File: config.mk
export PLATFORM = asap7
export DESIGN_NAME = wr_ptr_ctrl
export DESIGN_NICKNAME = d
export VERILOG_FILES = /design/src/rtl/fifo_pkg.sv /design/src/rtl/sync_ff.sv /design/src/rtl/wr_ptr_ctrl.sv
export SDC_FILE = /design/constraint.sdc
export NUM_CORES = 1
export LEC_CHECK = 0
export ABC_AREA = 1
export BUFFER_PORTS_ARGS = -buffer_cell BUFx3_ASAP7_75t_R
export CAP_MARGIN = 10
export CORE_MARGIN = 1
export CORE_UTILIZATION = 48
export CORNER = WC
export DETAILED_ROUTE_END_ITERATION = 6
export PLACE_DENSITY = 0.71
export SYNTH_ARGS = -nofsm -noshare
export SYNTH_HDL_FRONTEND = slang
export SYNTH_SLANG_ARGS = --single-unit
File: constraint.sdc
# times in ps, capacitances in fF
create_clock -name clk_i -period 1190 [get_ports clk_i]
set_input_delay 238 -clock clk_i [delete_from_list [all_inputs] [get_ports clk_i]]
set_output_delay 238 -clock clk_i [all_outputs]
set_load 10 [all_outputs]
File: src/rtl/fifo_pkg.sv
// Pointer arithmetic shared by the write- and read-side controllers of the dual-clock FIFO.
// Functions work on 32-bit vectors; callers size-cast to their pointer width.
package fifo_pkg;

  function automatic int ptr_width(input int addr_size);
    return addr_size + 1;
  endfunction

  function automatic logic [31:0] bin2gray(input logic [31:0] b);
    return b ^ (b >> 1);
  endfunction

  function automatic logic [31:0] gray2bin(input logic [31:0] g);
    logic [31:0] b;
    b[31] = g[31];
    for (int i = 30; i >= 0; i--) begin
      b[i] = b[i+1] ^ g[i];
    end
    return b;
  endfunction

  // Gray pointers are one full lap apart when the top two bits differ and the rest match.
  // The read side reuses this with its own pointer pair for the empty/full relation.
  function automatic logic full_cmp(input logic [31:0] gray_w,
                                    input logic [31:0] gray_r,
                                    input int          addr_size);
    logic [31:0] mask;
    mask = 32'd3 << (addr_size - 1);
    return gray_w == (gray_r ^ mask);
  endfunction

endpackage

File: src/rtl/sync_ff.sv
// Multi-stage flop synchroniser for a gray-coded bus crossing into this clock domain.
// Latency STAGES edges; no backpressure, samples every cycle.
module sync_ff #(
  parameter int WIDTH  = 1,
  parameter int STAGES = 2
) (
  input  logic             clk,
  input  logic             rst,
  input  logic [WIDTH-1:0] d,
  output logic [WIDTH-1:0] q
);

  logic [WIDTH-1:0] stage [STAGES];

  always_ff @(posedge clk) begin
    if (rst) begin
      for (int i = 0; i < STAGES; i++) begin
        stage[i] <= '0;
      end
    end else begin
      stage[0] <= d;
      for (int i = 1; i < STAGES; i++) begin
        stage[i] <= stage[i-1];
      end
    end
  end

  assign q = stage[STAGES-1];

endmodule

File: src/rtl/wr_ptr_ctrl.sv
// Write-side pointer, full/almost-full, fill level and sticky overflow for the dual-clock FIFO.
// Accepted writes show on all outputs one edge later; writes while full are dropped and flagged.
import fifo_pkg::*;

module wr_ptr_ctrl #(
  parameter int ADDR_SIZE   = 8,
  parameter int SYNC_STAGES = 2
) (
  input  logic                 clk_i,
  input  logic                 rst_i,
  input  logic [ADDR_SIZE:0]   rd_ptr_i,
  input  logic                 inc_i,
  input  logic [ADDR_SIZE:0]   afull_thresh_i,
  input  logic                 ovf_clr_i,
  output logic [ADDR_SIZE:0]   ptr_o,
  output logic [ADDR_SIZE-1:0] addr_o,
  output logic                 full_o,
  output logic                 afull_o,
  output logic [ADDR_SIZE:0]   level_o,
  output logic                 overflow_o
);

  localparam int PW = ptr_width(ADDR_SIZE);

  logic [PW-1:0] rptr_s;
  logic [PW-1:0] rbin;
  logic [PW-1:0] bin;
  logic [PW-1:0] bin_n;
  logic [PW-1:0] gray_n;
  logic [PW-1:0] level_n;
  logic          accept;
  logic          full_n;
  logic          afull_n;

  sync_ff #(
    .WIDTH  (PW),
    .STAGES (SYNC_STAGES)
  ) u_rptr_sync (
    .clk (clk_i),
    .rst (rst_i),
    .d   (rd_ptr_i),
    .q   (rptr_s)
  );

  always_comb begin
    accept  = inc_i & ~full_o;
    bin_n   = bin + PW'(accept);
    gray_n  = PW'(bin2gray(32'(bin_n)));
    rbin    = PW'(gray2bin(32'(rptr_s)));
    full_n  = full_cmp(32'(gray_n), 32'(rptr_s), ADDR_SIZE);
    // Synced read pointer only lags, so this difference can only overstate the fill.
    level_n = bin_n - rbin;
    afull_n = (level_n >= afull_thresh_i);
  end

  always_ff @(posedge clk_i) begin
    if (rst_i) begin
      bin        <= '0;
      ptr_o      <= '0;
      full_o     <= 1'b0;
      afull_o    <= 1'b0;
      level_o    <= '0;
      overflow_o <= 1'b0;
    end else begin
      bin     <= bin_n;
      ptr_o   <= gray_n;
      full_o  <= full_n;
      afull_o <= afull_n;
      level_o <= level_n;
      if (inc_i && full_o) begin
        overflow_o <= 1'b1;
      end else if (ovf_clr_i) begin
        overflow_o <= 1'b0;
      end
    end
  end

  assign addr_o = bin[ADDR_SIZE-1:0];

endmodule

Yosys cells after proc, flatten, opt, wreduce, memory -nomap -nowiden
Memory sizes are Yosys's and may differ from the RTL's.
Cells that the tools add are included.
{"block": "word_totals", "regBits": 30, "rom_bits": 0, "wordCells": 34, "out_inout_bits": 29, "ramBits": 18, "n_memories": 1, "latch_bits": 0}
{"name": "u_rptr_sync.stage", "depth": 2, "word_bits": 9, "rd": 2, "rd_ports_with_merged_regs": 0, "wr": 2, "line": "sync_ff.sv:13", "source": "logic [WIDTH-1:0] stage [STAGES];"}
{"block": "classes", "add_sub_neg": 2, "multipliers": 0, "n_div": 0, "muxes": 7, "reduce_logical": 2, "eq_ne": 1, "bitwise": 14, "magnitude_cmp": 1, "n_shift": 0}
{"op": "$mux 9", "count": 2}
{"op": "$add 9x1->9", "count": 1}
{"op": "$eq 9x9->1", "count": 1}
{"op": "$ge 9x9->1", "count": 1}
{"op": "$sub 9x9->9", "count": 1}
{"op": "$xor 9x8->9", "count": 1}
{"op": "$xor 1x1->1", "count": 8}
{"op": "$mux 1", "count": 5}
{"op": "$not 2->2", "count": 1}
{"op": "$or 1x1->1", "count": 2}
{"op": "$reduce_bool 2->1", "count": 1}
{"op": "$and 1x1->1", "count": 1}
{"op": "$logic_and 1x1->1", "count": 1}
{"op": "$not 1->1", "count": 1}

Logic depth before layout (Yosys ltp)
Gate-level depths: netlist of the first run.
{"block": "logic_depth", "word_depth": 10, "depth_mapped": 21, "ltp_nobuf": 20}

Hierarchy
Synthesis of the first run repeated with hierarchy kept, for this count alone.
{"block": "unflattened", "hier_cells": 441, "hier_area_um2": 51.467}
{"mod": "wr_ptr_ctrl", "n_inst": 1, "area_per_inst_um2": 42.092, "cells_per_inst": 376}
{"mod": "sync_ff", "n_inst": 1, "area_per_inst_um2": 9.375, "cells_per_inst": 65}

Worst setup path after synthesis of the first run
OpenSTA, ideal clock, no wires.
{"block": "synth_path", "path_kind": "input to register", "startpoint": "in inc_i", "endpoint": "reg afull_o", "setup_ps": 29.9, "path_buffers": 0, "arrival_ps": 797.4, "path_stages": 16, "setup_slack_ps": 362.7, "cell_sequence": "AND3x1 NAND2x1 OR4x1 OAI21x1 NAND3x1 NAND2x1 INVx1 OAI21x1 OAI21x1 AOI21x1 NAND2x1 AOI21x1 NOR2x1 AOI21x1 AOI21x1 AOI21x1"}
{"block": "synth_between", "elab_chain_cells": 4}
{"element": "from (decl)", "line": "wr_ptr_ctrl.sv:12", "source": "input logic inc_i,"}
{"element": "$and 1x1->1", "line": "wr_ptr_ctrl.sv:46", "source": "accept = inc_i & ~full_o;"}
{"element": "$add 9x1->9", "line": "wr_ptr_ctrl.sv:47", "source": "bin_n = bin + PW'(accept);"}
{"element": "$sub 9x9->9", "line": "wr_ptr_ctrl.sv:52", "source": "level_n = bin_n - rbin;"}
{"element": "$ge 9x9->1", "line": "wr_ptr_ctrl.sv:53", "source": "afull_n = (level_n >= afull_thresh_i);"}
{"element": "to (signal assigned)", "line": "wr_ptr_ctrl.sv:68", "source": "afull_o <= afull_n;"}
{"element": "to (decl)", "line": "wr_ptr_ctrl.sv:18", "source": "output logic afull_o,"}
Every way passes these cells.
A chain may end at the register's enable or synchronous reset.

==> impl_metrics.ini, run 1 <==
[outcome]
status = complete, no violations

[timing]
skew_ps = 8.86
setup_viol = 0
clock.fmax_mhz = 1070
tightest_slew_ps = 166
hold_violations = 0
hold_ws_ps = 65.4
finalCriticalPeriod_ps = 938
fin_crit_sh_pct = 78.9
timing.final.max_slew_violations = 0
rsz0062_at_grt = no
fin_tns_setup_ps = 0
max_slew_margin_pct = 48.2

[yosys]
synth_xor_area_share_pct = 8.77
synth.net_count = 425
postSynthCellCount = 402
yosysSeqAreaShare_pct = 28.7
avgSynthCellArea_um2 = 0.119
ys_ff_latch = 47
synth_compound_area_share_pct = 25.3
yosysWarnings = 1
synth_fa_ha_area_share_pct = 0.703
netlist_area_um2 = 47.7
synth-simple-area-share_pct = 27.8
synth_comb_area_leader = simple AND/OR/NAND/NOR gates
synth.distinct_cells = 28

[worst_setup_path]
start_kind = register
arrival_ps = 1003
crit_path_end_kind = register
cp_max_fo = 9
critPathKind = reg2reg
critPathRequiredTime_ps = 1255

[clock_tree]
h-tree-depth = 2
clk_pin_slew_ps = 70
cts_root_buf = BUFx2
cts_resized = 0
cts_buffer_depth = 2
cts-buffers-inserted = 5
cts_sinks = 47
cts.hold.buffers_added = 0
cts_tree = done
insertion_delay_ps = 87
cts_setup_buffers = 0

[finish]
fin_area_um2 = 54.4
final_common_cell = INVx1
final_nets = 471
syn2layout_area_growth_pct = 14.1
antenna_cells = 0
drive_gt1_share_pct = 27.6
layout_common_cells = INVx1, BUFx3, AOI21x1

[route]
drc = 0
routedWlPerCell_um = 1.54
drt_wl_total_um = 804
wl_m3_um = 387
drt_iter0_drc = 50
via_per_inst = 6.16
ant_nets = 0
vias = 3210
dr_wl_m4_um = 67
highest_layer = M5
m2Wirelength_um = 320
first_pass_iters = 2

[floorplan]
io_pins = 51
die_x_um = 12.0
start_util_pct = 49.4
core_area_um2 = 96.6
row_count = 36
dieArea_um2 = 143
die_y_um = 12.0

[place]
hpwl_um = 673
place_area_um2 = 53.2
portBuffers = 50
place.gp.congestion = 0.554

[power_and_ir_drop]
peakVddDrop_uv = 752
power_leakage_nw = 663
p_per_area_nw_per_um2 = 1950

[grt]
grt_max_degree = 27
grt_util_all_layers_pct = 7.37
grt_pass1_wl_mm = 1.36
grt_pass1_vias = 3139
grt_overflow = 0

[worst_hold_path]
hold_class = reg2reg

[run]
max_cap_violations = 0
## layer usage
layer	track usage (%)	vias to the layer above
M1	-	1350
M2	16.2	1701
M3	15.2	130
M4	2.59	29
M5	1.94	0
M6	0	0
M7	0	-
## sequential cells by signal, indices dropped and copies added (netlist names)
signal,cells
overflow_o,1
full_o,1
ptr_o,9
bin,8
u_rptr_sync.stage,18
afull_o,1
level_o,9
## worst paths after layout
kind	start	endpoint	slack [ps]	cells after the start
max	u_rptr_sync.stage[0][16]$_SDFF_PP0_	afull_o$_SDFF_PP0_	252	17
max reg2reg	u_rptr_sync.stage[0][16]$_SDFF_PP0_	afull_o$_SDFF_PP0_	252	17
min	u_rptr_sync.stage[0][6]$_SDFF_PP0_	u_rptr_sync.stage[0][15]$_SDFF_PP0_	65	1
min reg2reg	u_rptr_sync.stage[0][6]$_SDFF_PP0_	u_rptr_sync.stage[0][15]$_SDFF_PP0_	65	1
## per-stage QoR
step	power [mW]	setup slack, ps	util (%)	instances
floorplan	0.0777	363	-	402
global placement	0.0838	272	55.1	513
detailed placement	0.0841	265	55.1	513
CTS	0.107	250	56.3	521
global route	0.110	199	56.3	521
finish	0.106	252	56.3	521
## where the power goes
group          internal (mW)  total [mW]  switching (mW)
Combinational         0.0152      0.0414          0.0257
Sequential            0.0395      0.0410         0.00132
Clock                 0.0109      0.0237          0.0127
## worst max-delay path, stage by stage, from the launching register on
cell	delay (ps)
DFFHQNx1	140
XOR2x2	90
NAND2x1	35
AOI21x1	40
OAI21x1	37
AOI21x1	34
OAI21x1	31
AOI21x1	70
NOR3x1	47
OAI21x1	46
FAx1	150
NAND2x1	56
OAI21x1	28
AOI21x1	23
NAND2x1	17
OAI21x1	25
NAND3x1	22
AOI21x1	19
## area by class of cell
cell class / count / area, um^2
Timing Repair Buffer: 51 / 4.45
Multi-Input combinational cell: 273 / 29.8
Sequential cell: 47 / 13.7
Clock inverter: 2 / 0.394
Clock buffer: 6 / 0.802
Tap cell: 72 / 2.10
Fill cell: 521 / 42.2
Inverter: 70 / 3.11
## cells in the mapped netlist, drive strengths merged
master | n | area (um^2)
XOR2 | 23 | 3.69
DFFHQN | 47 | 13.7
AOI21 | 48 | 5.60
AND5 | 2 | 0.233
NOR2 | 44 | 3.97
OA211 | 1 | 0.117
AOI221 | 1 | 0.204
NAND3 | 7 | 1.12
BUF | 12 | 1.04
OR4 | 1 | 0.102
AO21 | 7 | 0.612
MAJ | 1 | 0.131
FA | 1 | 0.204
OR3 | 1 | 0.0875
NOR3 | 4 | 0.642
AND2 | 29 | 2.54
OAI21 | 45 | 5.25
AND3 | 10 | 0.875
OA21 | 3 | 0.306
INV | 70 | 3.11
OR2 | 1 | 0.0875
NAND2 | 41 | 3.59
XNOR2 | 3 | 0.496
## cells by family after synthesis
family	count (synthesis)
buf+inv	82
simple gates	140
fa+ha+maj	2
compound gates	105
xor+xnor	26
flops	47
Note: power is estimated with default switching activity, not from simulation.
==> run 2, diff against run 1 <==
--- a/config.mk
+++ b/config.mk
@@ -12,7 +12,7 @@
 export CORE_UTILIZATION = 48
 export CORNER = WC
 export DETAILED_ROUTE_END_ITERATION = 6
-export PLACE_DENSITY = 0.71
+export PLACE_DENSITY = 0.74
 export SYNTH_ARGS = -nofsm -noshare
 export SYNTH_HDL_FRONTEND = slang
 export SYNTH_SLANG_ARGS = --single-unit
==> constraint.sdc (replaced) <==
# times in ps, capacitances in fF
create_clock -name clk_i -period 788 [get_ports clk_i]
set_input_delay 157.6 -clock clk_i [delete_from_list [all_inputs] [get_ports clk_i]]
set_output_delay 157.6 -clock clk_i [all_outputs]
set_load 10 [all_outputs]
==> run 2 against run 1 <==
Via count up 4.6%. Combinational power is 66% higher. Clock skew increased by 0.33 ps. Sequential share of layout area fell by 1.3 points. Power up 57%. Design area is 5.6% higher. Critical path depth rose by 1. Worst setup slack worse by 250 ps. Maximum frequency is 20% higher. Wire length grew 2.1%. Clock power increased by 54%.
==> impl_metrics.ini, run 2 (same netlist as run 1, synthesis figures left out) <==
[outcome]
status = complete, no violations

[worst_setup_path]
crit_chain = XOR2x2, NAND2x2, AOI21x1, OAI21x1, AOI21x1, OAI21x1, AOI21x1, NOR3x1, OAI21x1, FAx1, OAI21x1, XNOR2x2, BUFx2, NAND2x1, AOI21x1, OAI21x1, NAND3x1, AOI21x1
cp_top_family = compound AO/OA/AOI/OAI gates
start_kind = register
cp_num_buf_inv = 1
cp_max_fo = 5
critPathRequiredTime_ps = 852
critPathKind = reg2reg
crit_path_end_kind = register
reg2reg_slack_ps = 6
arrival_ps = 846
crit_slowest_cell = DFFHQNx1
crit_path_max_incr_delay_ps = 117

[grt]
grt_use_m3_pct = 15.2
grt_pass1_wl_mm = 1.41
grt_util_all_layers_pct = 7.65
grt_max_degree = 27
gr-usage-m4_pct = 2.50
grt.busiest_layer = M2
grt_overflow = 0
grt_pass1_vias = 3263
m2_usage_pct = 17.7

[place]
place.gp.congestion = 0.579
dp_slack_ps = -16.4
place_inst = 541
hpwl_um = 675
portBuffers = 50

[timing]
timing.final.max_slew_violations = 0
skew_ps = 9.18
finalCriticalPeriod_ps = 782
clock.fmax_mhz = 1280
hold_ws_ps = 63.5
fin_tns_setup_ps = 0
setup_viol = 0
tightest_slew_ps = 149
hold_violations = 0
setup_slack_ps = 6.35
fin_crit_sh_pct = 99.2
rsz0062_at_grt = yes
max_slew_margin_pct = 53.5

[floorplan]
io_pins = 51
row_count = 36
die_x_um = 12.0
core_area_um2 = 96.6
start_util_pct = 49.4
dieArea_um2 = 143
die_y_um = 12.0

[clock_tree]
cts-buffers-inserted = 5
clk_pin_slew_ps = 71
h-tree-depth = 2
cts_root_buf = BUFx2
cts_buffer_depth = 2
cts_sinks = 47
cts_tree = done
insertion_delay_ps = 88

[finish]
biggestRegsByFlops = u_rptr_sync.stage x18, level_o x9, ptr_o x9
largest_reg_flops = 18
drive_gt1_share_pct = 34.1
syn2layout_area_growth_pct = 20.5
final_nets = 512
fillerInstances = 503
antenna_cells = 0
layout_common_cells = INVx1, BUFx3, AOI21x1
final_common_cell = INVx1
stdcell_count = 562
regMostFlops = u_rptr_sync.stage

[power_and_ir_drop]
finalPower_mw = 0.166
power_leakage_nw = 723
p_per_area_nw_per_um2 = 2900
peakVddDrop_uv = 1740

[route]
routedWlPerCell_um = 1.46
via_per_inst = 5.97
drt_iter0_drc = 53
first_pass_iters = 3
drt_wl_total_um = 821
vias = 3357
ant_nets = 0
drc = 0

[run]
max_cap_violations = 0

[worst_hold_path]
hold_class = reg2reg
## run 2: cell count changes in the layout (fill, tap and decap cells not counted)
cell          before  now
BUFx2              6   42
BUFx3             50   54
NAND2x1           41   39
NAND2x2            0    2
BUFx4f             0    1
BUFx6f             0    1
CKINVDCx5p33       1    0
INVx3              1    0
INVx5              0    1
## run 2: repair_timing
action / in CTS / in global routing
gates resized for setup: 4 / 0
setup endpoints to repair: 1 / 1
setup buffers: 13 / 0
pin swaps: 15 / 0
hold buffers: 0 / 0
## run 2: routing by layer
| layer | share of wire, % | wire (um) | vias up |
|---|---|---|---|
| M7 | 0 | 0 | - |
| M6 | 0 | 0 | 0 |
| M5 | 2.9 | 24 | 0 |
| M4 | 9.0 | 74 | 28 |
| M3 | 48 | 391 | 132 |
| M2 | 40 | 332 | 1764 |
| M1 | - | - | 1433 |
## run 2: power by group
part,switching [mW],total [mW],internal [mW]
registers,0.00153,0.0613,0.0597
clock network,0.0188,0.0364,0.0176
logic,0.0406,0.0686,0.0274
## run 2: layout make-up
| type | count | area [um^2] | share of cell area, % |
|---|---|---|---|
| tap | 72 | 2.10 | 3.65 |
| clock buffer | 7 | 0.919 | 1.60 |
| inverter | 70 | 3.11 | 5.40 |
| timing repair buffer | 92 | 7.57 | 13.2 |
| sequential | 47 | 13.7 | 23.9 |
| clock inverter | 1 | 0.102 | 0.178 |
| multi-input combinational | 273 | 30.0 | 52.1 |
## run 2: through the flow
stage | util, % | area [um^2]
6_report | 59.5 | 57.5
5_1_grt | 59.5 | 57.5
4_1_cts | 59.5 | 57.5
3_5_place_dp | 57.2 | 55.2
3_3_place_gp | 57.2 | 55.2
2_1_floorplan | - | 47.7
## run 2: path summary, 6_finish.rpt
| path | to | startpoint | depth (start not counted) |
|---|---|---|---|
| worst max-delay path | afull_o$_SDFF_PP0_ | u_rptr_sync.stage[0][17]$_SDFF_PP0_ | 18 |
| worst max register to register | afull_o$_SDFF_PP0_ | u_rptr_sync.stage[0][17]$_SDFF_PP0_ | 18 |
| worst min register to register | u_rptr_sync.stage[0][9]$_SDFF_PP0_ | u_rptr_sync.stage[0][0]$_SDFF_PP0_ | 1 |
| worst min-delay path | u_rptr_sync.stage[0][9]$_SDFF_PP0_ | u_rptr_sync.stage[0][0]$_SDFF_PP0_ | 1 |
## run 2: worst register-to-register path: cells and delay by family, from the launching register on
| family | cells | stage delay [ps] |
|---|---|---|
| fa+ha+maj | 1 | 58 |
| simple gates | 4 | 97 |
| buf+inv | 1 | 38 |
| flops | 1 | 117 |
| compound gates | 10 | 304 |
| xor+xnor | 2 | 145 |
